File: src/rtl/branch_ctrl_if.sv
// branch_ctrl_if: decode <-> branch controller request/result bundle
// Signals (direction seen from the controller / slave side):
//   in : br_valid, funct3, rd1, rd2, pc, imm, kill
//   out: br_ready, stall, pc_sel, pc_target, flush, br_done, br_taken, br_err
interface branch_ctrl_if #(parameter int XLEN = 32);
    logic            br_valid;
    logic            br_ready;
    logic [2:0]      funct3;
    logic [XLEN-1:0] rd1;
    logic [XLEN-1:0] rd2;
    logic [XLEN-1:0] pc;
    logic [XLEN-1:0] imm;
    logic            kill;
    logic            stall;
    logic            pc_sel;
    logic [XLEN-1:0] pc_target;
    logic            flush;
    logic            br_done;
    logic            br_taken;
    logic            br_err;
    modport master (
        output br_valid, funct3, rd1, rd2, pc, imm, kill,
        input  br_ready, stall, pc_sel, pc_target, flush, br_done, br_taken, br_err
    );
    modport slave (
        input  br_valid, funct3, rd1, rd2, pc, imm, kill,
        output br_ready, stall, pc_sel, pc_target, flush, br_done, br_taken, br_err
    );
endinterface

File: src/rtl/branch_ctrl.sv
// branch_ctrl: resolves one conditional branch at a time, redirects fetch and flushes the front end
// Ports:
//   clk            in   clock, rising edge
//   rst_n          in   asynchronous active-low reset
//   bus            slave branch_ctrl_if (request in, redirect/flush/result out)
//   o_cnt_branches out  resolved-branch counter (only with BRANCH_STATS_EN)
//   o_cnt_taken    out  taken-branch counter (only with BRANCH_STATS_EN)
// Optional feature macro: BRANCH_STATS_EN
module branch_ctrl #(
    parameter int XLEN         = 32,
    parameter int FLUSH_CYCLES = 2
) (
    input  logic clk,
    input  logic rst_n,
`ifdef BRANCH_STATS_EN
    branch_ctrl_if.slave bus,
    output logic [31:0] o_cnt_branches,
    output logic [31:0] o_cnt_taken
`else
    branch_ctrl_if.slave bus
`endif
);
    typedef enum logic [2:0] {S_IDLE, S_CMP, S_REDIR, S_FLUSH, S_DONE} state_t;
    // REDIR is the first flush cycle, so FLUSH itself runs FLUSH_CYCLES-1..0
    localparam logic [3:0] CNT_INIT = (FLUSH_CYCLES == 0) ? 4'd0 : 4'(FLUSH_CYCLES - 1);
    state_t          r_state;
    state_t          w_next;
    logic [XLEN-1:0] r_rd1;
    logic [XLEN-1:0] r_rd2;
    logic [XLEN-1:0] r_pc;
    logic [XLEN-1:0] r_imm;
    logic [XLEN-1:0] r_target;
    logic [2:0]      r_f3;
    logic [3:0]      r_cnt;
    logic            r_taken;
    logic            r_err;
    logic [XLEN-1:0] w_target;
    logic            w_eq;
    logic            w_lt;
    logic            w_ltu;
    logic            w_cond;
    logic            w_illegal;
    logic            w_redir;
    always_comb begin
        w_target  = r_pc + r_imm;
        w_eq      = r_rd1 == r_rd2;
        w_lt      = $signed(r_rd1) < $signed(r_rd2);
        w_ltu     = r_rd1 < r_rd2;
        w_cond    = (r_f3 == 3'b000) ? w_eq  :
                    (r_f3 == 3'b001) ? !w_eq :
                    (r_f3 == 3'b100) ? w_lt  :
                    (r_f3 == 3'b101) ? !w_lt :
                    (r_f3 == 3'b110) ? w_ltu :
                    (r_f3 == 3'b111) ? !w_ltu : 1'b0;
        w_illegal = r_f3[2:1] == 2'b01;
        // no compressed instructions, so a target off a 4-byte boundary cannot be fetched
        w_redir   = w_cond && (w_target[1:0] == 2'b00);
    end
    always_ff @(posedge clk or negedge rst_n) begin
        if (!rst_n) r_state <= S_IDLE;
        else        r_state <= w_next;
    end
    always_comb begin
        w_next = r_state;
        case (r_state)
            S_IDLE:  w_next = bus.br_valid ? S_CMP : S_IDLE;
            S_CMP:   w_next = w_redir ? S_REDIR : S_DONE;
            S_REDIR: w_next = (FLUSH_CYCLES == 0) ? S_DONE : S_FLUSH;
            S_FLUSH: w_next = (r_cnt == 4'd0) ? S_DONE : S_FLUSH;
            S_DONE:  w_next = S_IDLE;
            default: w_next = S_IDLE;
        endcase
        if (bus.kill) w_next = S_IDLE;
        bus.br_ready  = r_state == S_IDLE;
        bus.stall     = (r_state == S_CMP) || (r_state == S_REDIR) || (r_state == S_FLUSH);
        bus.pc_sel    = r_state == S_REDIR;
        bus.flush     = (r_state == S_REDIR) || (r_state == S_FLUSH);
        bus.br_done   = r_state == S_DONE;
        bus.br_taken  = (r_state == S_DONE) && r_taken;
        bus.br_err    = (r_state == S_DONE) && r_err;
        bus.pc_target = r_target;
    end
    always_ff @(posedge clk or negedge rst_n) begin
        if (!rst_n) begin
            r_rd1    <= '0;
            r_rd2    <= '0;
            r_pc     <= '0;
            r_imm    <= '0;
            r_f3     <= '0;
            r_target <= '0;
            r_cnt    <= '0;
            r_taken  <= 1'b0;
            r_err    <= 1'b0;
        end else begin
            if (r_state == S_IDLE && bus.br_valid && !bus.kill) begin
                r_rd1 <= bus.rd1;
                r_rd2 <= bus.rd2;
                r_pc  <= bus.pc;
                r_imm <= bus.imm;
                r_f3  <= bus.funct3;
            end
            if (r_state == S_CMP) begin
                r_target <= w_target;
                r_taken  <= w_redir;
                r_err    <= w_illegal || (w_cond && (w_target[1:0] != 2'b00));
                r_cnt    <= CNT_INIT;
            end
            if (r_state == S_FLUSH) r_cnt <= r_cnt - 4'd1;
        end
    end
`ifdef BRANCH_STATS_EN
    always_ff @(posedge clk or negedge rst_n) begin
        if (!rst_n) begin
            o_cnt_branches <= '0;
            o_cnt_taken    <= '0;
        end else if (r_state == S_DONE) begin
            o_cnt_branches <= o_cnt_branches + 32'd1;
            if (r_taken) o_cnt_taken <= o_cnt_taken + 32'd1;
        end
    end
`else
`endif
endmodule

File: src/flat_wrapper.sv
// flat-port wrapper written by rule: the top's interface ports become plain ports
module branch_ctrl_flat 
#(
    parameter int XLEN         = 32,
    parameter int FLUSH_CYCLES = 2
)
  (clk, rst_n, bus_br_valid, bus_funct3, bus_rd1, bus_rd2, bus_pc, bus_imm, bus_kill, bus_br_ready, bus_stall, bus_pc_sel, bus_pc_target, bus_flush, bus_br_done, bus_br_taken, bus_br_err);
  branch_ctrl_if #(.XLEN(XLEN)) bus_i ();
  input  logic clk;
  input  logic rst_n;
  input wire logic [$bits(bus_i.br_valid)-1:0] bus_br_valid;
  input wire logic [$bits(bus_i.funct3)-1:0] bus_funct3;
  input wire logic [$bits(bus_i.rd1)-1:0] bus_rd1;
  input wire logic [$bits(bus_i.rd2)-1:0] bus_rd2;
  input wire logic [$bits(bus_i.pc)-1:0] bus_pc;
  input wire logic [$bits(bus_i.imm)-1:0] bus_imm;
  input wire logic [$bits(bus_i.kill)-1:0] bus_kill;
  output wire logic [$bits(bus_i.br_ready)-1:0] bus_br_ready;
  output wire logic [$bits(bus_i.stall)-1:0] bus_stall;
  output wire logic [$bits(bus_i.pc_sel)-1:0] bus_pc_sel;
  output wire logic [$bits(bus_i.pc_target)-1:0] bus_pc_target;
  output wire logic [$bits(bus_i.flush)-1:0] bus_flush;
  output wire logic [$bits(bus_i.br_done)-1:0] bus_br_done;
  output wire logic [$bits(bus_i.br_taken)-1:0] bus_br_taken;
  output wire logic [$bits(bus_i.br_err)-1:0] bus_br_err;
  assign bus_i.br_valid = bus_br_valid;
  assign bus_i.funct3 = bus_funct3;
  assign bus_i.rd1 = bus_rd1;
  assign bus_i.rd2 = bus_rd2;
  assign bus_i.pc = bus_pc;
  assign bus_i.imm = bus_imm;
  assign bus_i.kill = bus_kill;
  assign bus_br_ready = bus_i.br_ready;
  assign bus_stall = bus_i.stall;
  assign bus_pc_sel = bus_i.pc_sel;
  assign bus_pc_target = bus_i.pc_target;
  assign bus_flush = bus_i.flush;
  assign bus_br_done = bus_i.br_done;
  assign bus_br_taken = bus_i.br_taken;
  assign bus_br_err = bus_i.br_err;
  branch_ctrl #(.XLEN(XLEN), .FLUSH_CYCLES(FLUSH_CYCLES)) u_core (.clk(clk), .rst_n(rst_n), .bus(bus_i));
endmodule
File: config.mk
export PLATFORM = asap7
export DESIGN_NAME = branch_ctrl_flat
export DESIGN_NICKNAME = d
export VERILOG_FILES = /design/src/rtl/branch_ctrl_if.sv /design/src/rtl/branch_ctrl.sv /design/src/flat_wrapper.sv
export SDC_FILE = /design/constraint.sdc
export NUM_CORES = 1
export LEC_CHECK = 0
export BUFFER_PORTS_ARGS = -buffer_cell BUFx2_ASAP7_75t_R
export CAP_MARGIN = 20
export CORE_MARGIN = 1
export CORE_UTILIZATION = 58
export CORNER = BC
export DETAILED_ROUTE_END_ITERATION = 8
export PLACE_DENSITY = 0.81
export SYNTH_ARGS = -nofsm -noshare
export SYNTH_HDL_FRONTEND = slang
export SYNTH_SLANG_ARGS = --single-unit
File: constraint.sdc
# times in ps, capacitances in fF
create_clock -name clk -period 390 [get_ports clk]
set_clock_uncertainty 5 [all_clocks]
set_input_delay 78 -clock clk [delete_from_list [all_inputs] [get_ports clk]]
set_output_delay 78 -clock clk [all_outputs]
set_load 10 [all_outputs]
======== Word-level counts from Yosys, hierarchy flattened ========
Index checks and enable logic that the tools add are counted.
word-level totals
  register bits ........................... 172
  bits of input ports ..................... 135
  output and inout bits ................... 39
  logic and storage cells ................. 58
operators by class
  $add $sub $neg .......................... 2
  $lt $le $gt $ge ......................... 2
  eq/ne operators ......................... 11
  multiplexer cells ....................... 13
  reduce and logical (&&, ||, !) cells .... 20
operators by type and width
  cell                 number
  $lt 32x32->1         2
  $add 32x32->32       1
  $eq 32x32->1         1
  $eq 3x3->1 const B   5
  $pmux 3 s4           1
  $mux 3               3
  $mux 4               2
  $mux 1               7
  $eq 3x1->1 const B   2
  $eq 3x2->1 const B   2
  $logic_and 1x1->1    6
  $logic_not 3->1      2
  $logic_not 1->1      4
  $logic_not 4->1      1
  $logic_or 1x1->1     4
  $reduce_bool 2->1    2
  $sub 4x1->4 const B  1
  $eq 2x1->1 const B   1
  $logic_not 2->1      1

======== Depth between registers and ports, before layout ========
  depth in word-level cells ............... 12
  mapped depth ............................ 12
  mapped depth without buffers ............ 12

======== Least setup slack after synthesis ========
OpenSTA, ideal clock, no wires.
  path kind ............................... register to register
  start ................................... register u_core.r_imm[0]
  end ..................................... register u_core.r_target[28] (netlist: u_core.bus.pc_target[28])
  setup time .............................. 15.0 ps
  data arrival time ....................... 275.8 ps
  data required time ...................... 370.0 ps
  path slack .............................. 94.2 ps
  stages on the path, launching flop included .. 13
  path buffers ............................ 0
  period minus slack after synthesis ...... 295.8 ps
  path through ............................ DFFASRHQNx1 -> NOR2x1 -> FAx1 -> MAJx2 -> MAJx2 -> OA211x2 -> OA21x2 -> OAI21x1 -> AO32x1 -> OR3x1 -> AO21x1 -> XNOR2x2 -> AOI21x1
between the ends
  longest elaborated chain between the ends .. 1
ends and longest elaborated chain
  element                 RTL line            RTL
  start, declared         branch_ctrl.sv:31   logic [XLEN-1:0] r_imm;
  start signal, assigned  branch_ctrl.sv:99   r_imm <= bus.imm;
  $add 32x32->32          branch_ctrl.sv:45   w_target = r_pc + r_imm;
  end signal, assigned    branch_ctrl.sv:103  r_target <= w_target;
  end, declared           branch_ctrl.sv:32   logic [XLEN-1:0] r_target;
Every way passes these cells.
A chain may end at the register's enable or synchronous reset.

======== Worst setup path after layout ========
Same ends and word-level chain as after synthesis.

==> metrics.csv <==
stage;metric;value;unit
status;status;completed;
global_routing;grt_first_pass_wirelength;4690;um
timing;tightest_slew;214;ps
power_and_ir_drop;power.internal;2410;uW
global_routing;grt_usage;10.8;%
critical_path;critPathMaxFanout;5;
critical_path;crit_path_end_kind;register;
route;dr.pass1.iters;4;
route;initialDrtViolationCount;264;
layout;areaGrowthSynthToFinish;18.5;%
power_and_ir_drop;swShare;39.9;%
timing;rsz0062_at_grt;false;
cts;cts-root-buf;BUFx4;
floorplanning;coreArea;257;sq um
power_and_ir_drop;ir_drop;9.89;mV
timing;finalSetupTns;0;ps
power_and_ir_drop;total_power;4010;uW
cts;cts_tree;done;
run;maxCapViolCount;0;
yosys;ys_async_sr_fraction;100;%
yosys;yosys.area.top_type;DFFASRHQNx1;
critical_path;crit_buf_inv;0;
route;avgRoutedWirePerCell;1.88;um
layout;final_cells;1529;
yosys;synthFlopType;DFFASRHQNx1;
route;num_vias;10525;
global_routing;grt_pass1_vias;9911;
critical_path;critPathTopFamily;compound AO/OA/AOI/OAI gates;
layout;insertedDiodeCount;0;
layout;final-seq-area;65.2;sq um
hold_path;hp-class;in -> async;
power_and_ir_drop;pwr-share-clk;14.4;%
critical_path;crit_top_cell;MAJx2;
floorplanning;start_util;59.0;%
yosys;synth_seq_cells;172;
yosys;ys_types;43;
power_and_ir_drop;leakagePower;0.0952;uW
route;antenna_left;0;
floorplanning;chipWidth;18.2;um
timing;post-route-period-util;81.0;%
cts;cts_buffer_depth;2;
critical_path;cpPeakStageDelay;53;ps
placed_design;io_buffers;173;
yosys;yosysTopAreaCellShare;42.9;%
timing;maxSlewHeadroom;33.2;%
yosys;synth-seq-area-share;42.9;%
critical_path;critical_path_class;reg -> reg;
timing;final_max_slew_viol_count;0;
power_and_ir_drop;power.switching;1600;uW
timing;setup_viol;0;
layout;multi_input_area;78.9;sq um
power_and_ir_drop;seqPwrFrac;30.8;%
critical_path;crit_cells;12;
timing;max_freq;3160;MHz
placed_design;gp_congestion;0.567;
power_and_ir_drop;combPwrFrac;54.8;%
cts;clk_latency;66;ps
timing;hold_violations;0;
global_routing;grt_overflow_total;0;
critical_path;crit_arrival;361;ps
route;routed_wl;2880;um
cts;cts-hold-fix-buffers;0;
layout;fill_cells;1403;
placed_design;dpl.hpwl;2200;um
layout;layout.nets;1535;
yosys;postSynthAreaPerCell;0.143;sq um
floorplanning;die_h;18.2;um
cts;numCtsBuffers;17;
yosys;netlist_area;152;sq um
critical_path;critPathSlowestCell;DFFASRHQNx1;
critical_path;reg2reg_depth;12;
cts;cts.sinks;172;
layout;final_cell_mix;BUFx2 (172), DFFASRHQNx1 (172), TIEHIx1 (172);
power_and_ir_drop;p_per_area;22300;nW/um^2
timing;layout_min_cycle_time;316;ps
floorplanning;ios;174;
cts;clk_pin_slew;18;ps
cts;post-cts-setup-buffer-count;0;
critical_path;cp-start-kind;register;
placed_design;dp.cells;1498;
critical_path;required;435;ps
route;viasPerCell;6.88;
cts;h-tree-depth;4;
yosys;synthCells;1063;
layout;drive_gt1_share;39.2;%
global_routing;grt_max_degree;68;
route;post-route-drc-count;0;
critical_path;cp_cell_sequence;NOR2x1 -> FAx1 -> MAJx2 -> MAJx2 -> OA211x2 -> OA21x2 -> OAI21x1 -> AO32x1 -> OR3x1 -> AO21x1 -> XNOR2x2 -> AOI21x1;
cts;cts_resized;0;
yosys;yosysWarnings;1;
yosys;synth.area.top_cells;DFFASRHQNx1 (43%), AO21x1 (8.9%), AND2x2 (5.5%), NOR2x1 (5.1%), XOR2x2 (4.6%);
floorplanning;rows;59;
floorplanning;dieArea;330;sq um
==> cells by family (layout without fill, tap and decap cells) <==
family	Yosys count	in the layout	share of synthesized area, %
AOI/OAI and AO/OA	291	291	20.3
xor gates and xnor gates	90	90	9.54
adders and majority gates	36	36	3.16
other	1	172	0.0288
and+or+nand+nor	322	322	18.9
DFF	172	172	42.9
buffers and inverters	151	328	5.15
==> power by group through the flow <==
stage,logic (uW),clock network (uW),registers (uW)
CTS,2200,582,1240
global placement,2180,0,1240
floorplan,1970,0,1200
detailed placement,2190,0,1250
finish,2200,580,1230
global route,2280,602,1260
==> sequential cells by signal, summed over array words and instances, names as in the netlist <==
register and flops:
u_core.r_cnt 4, u_core.r_rd1 32, u_core.bus.pc_target 32, u_core.r_pc 32, u_core.r_f3 3, u_core.r_err 1, u_core.r_state 3, u_core.r_taken 1
u_core.r_rd2 32, u_core.r_imm 32
==> metrics by stage <==
step / worst slack [ps] / hold WS [ps] / util (%) / area, sq um
2_1_floorplan: 94.2 / 33.2 / - / 159
3_3_place_gp: 82.9 / 34.1 / 67.7 / 174
3_5_place_dp: 76.1 / 34.4 / 67.7 / 174
4_1_cts: 72.4 / 18.3 / 70.0 / 180
5_1_grt: 63.9 / 13.3 / 70.0 / 180
6_report: 74.0 / 11.5 / 70.0 / 180
==> cells in the mapped netlist (3+ instances only) <==
cell type,n
DFFASRHQNx1,172
OR2x2,27
OAI21x1,8
NOR3x1,3
INVx1,110
OR3x1,13
AOI21x1,9
OR4x1,6
AND3x1,30
AOI211x1,5
AO32x1,4
NAND2x1,52
AO21x1,155
AND2x2,95
NOR2x1,89
OA22x2,7
AO22x1,10
OA211x2,21
XNOR2x2,43
BUFx2,40
OA21x2,51
AO221x1,6
MAJx2,35
AO211x2,3
XOR2x2,44
==> metal layers <==
layer / wire, um / GRT usage (%)
M2: 1080 / 27.1
M3: 1340 / 20.5
M4: 353 / 3.36
M5: 102 / 2.78
M6: 0 / 0
M7: 0 / 0
==> final timing paths <==
kind,from,endpoint,slack [ps]
setup / recovery,u_core.r_imm[0],u_core.bus.pc_target[28],74
hold / removal,rst_n,u_core.r_rd1[21],11
setup reg to reg,u_core.r_imm[0],u_core.bus.pc_target[28],74
hold reg to reg,u_core.r_cnt[3],u_core.r_cnt[3],34
max in group asynchronous,rst_n,u_core.bus.pc_target[22],245
min in group clk,bus_pc[7],u_core.r_pc[7],16
==> cell type report <==
type,count,area share [%]
clock buffers,19,2.10
flip-flops and latches,172,36.2
well taps,118,1.91
tie cells,172,4.18
clock inverters,12,1.16
multi-input cells,739,43.8
repair buffers,187,7.89
inverters,110,2.67
Note: power is estimated with default switching activity, not from simulation.
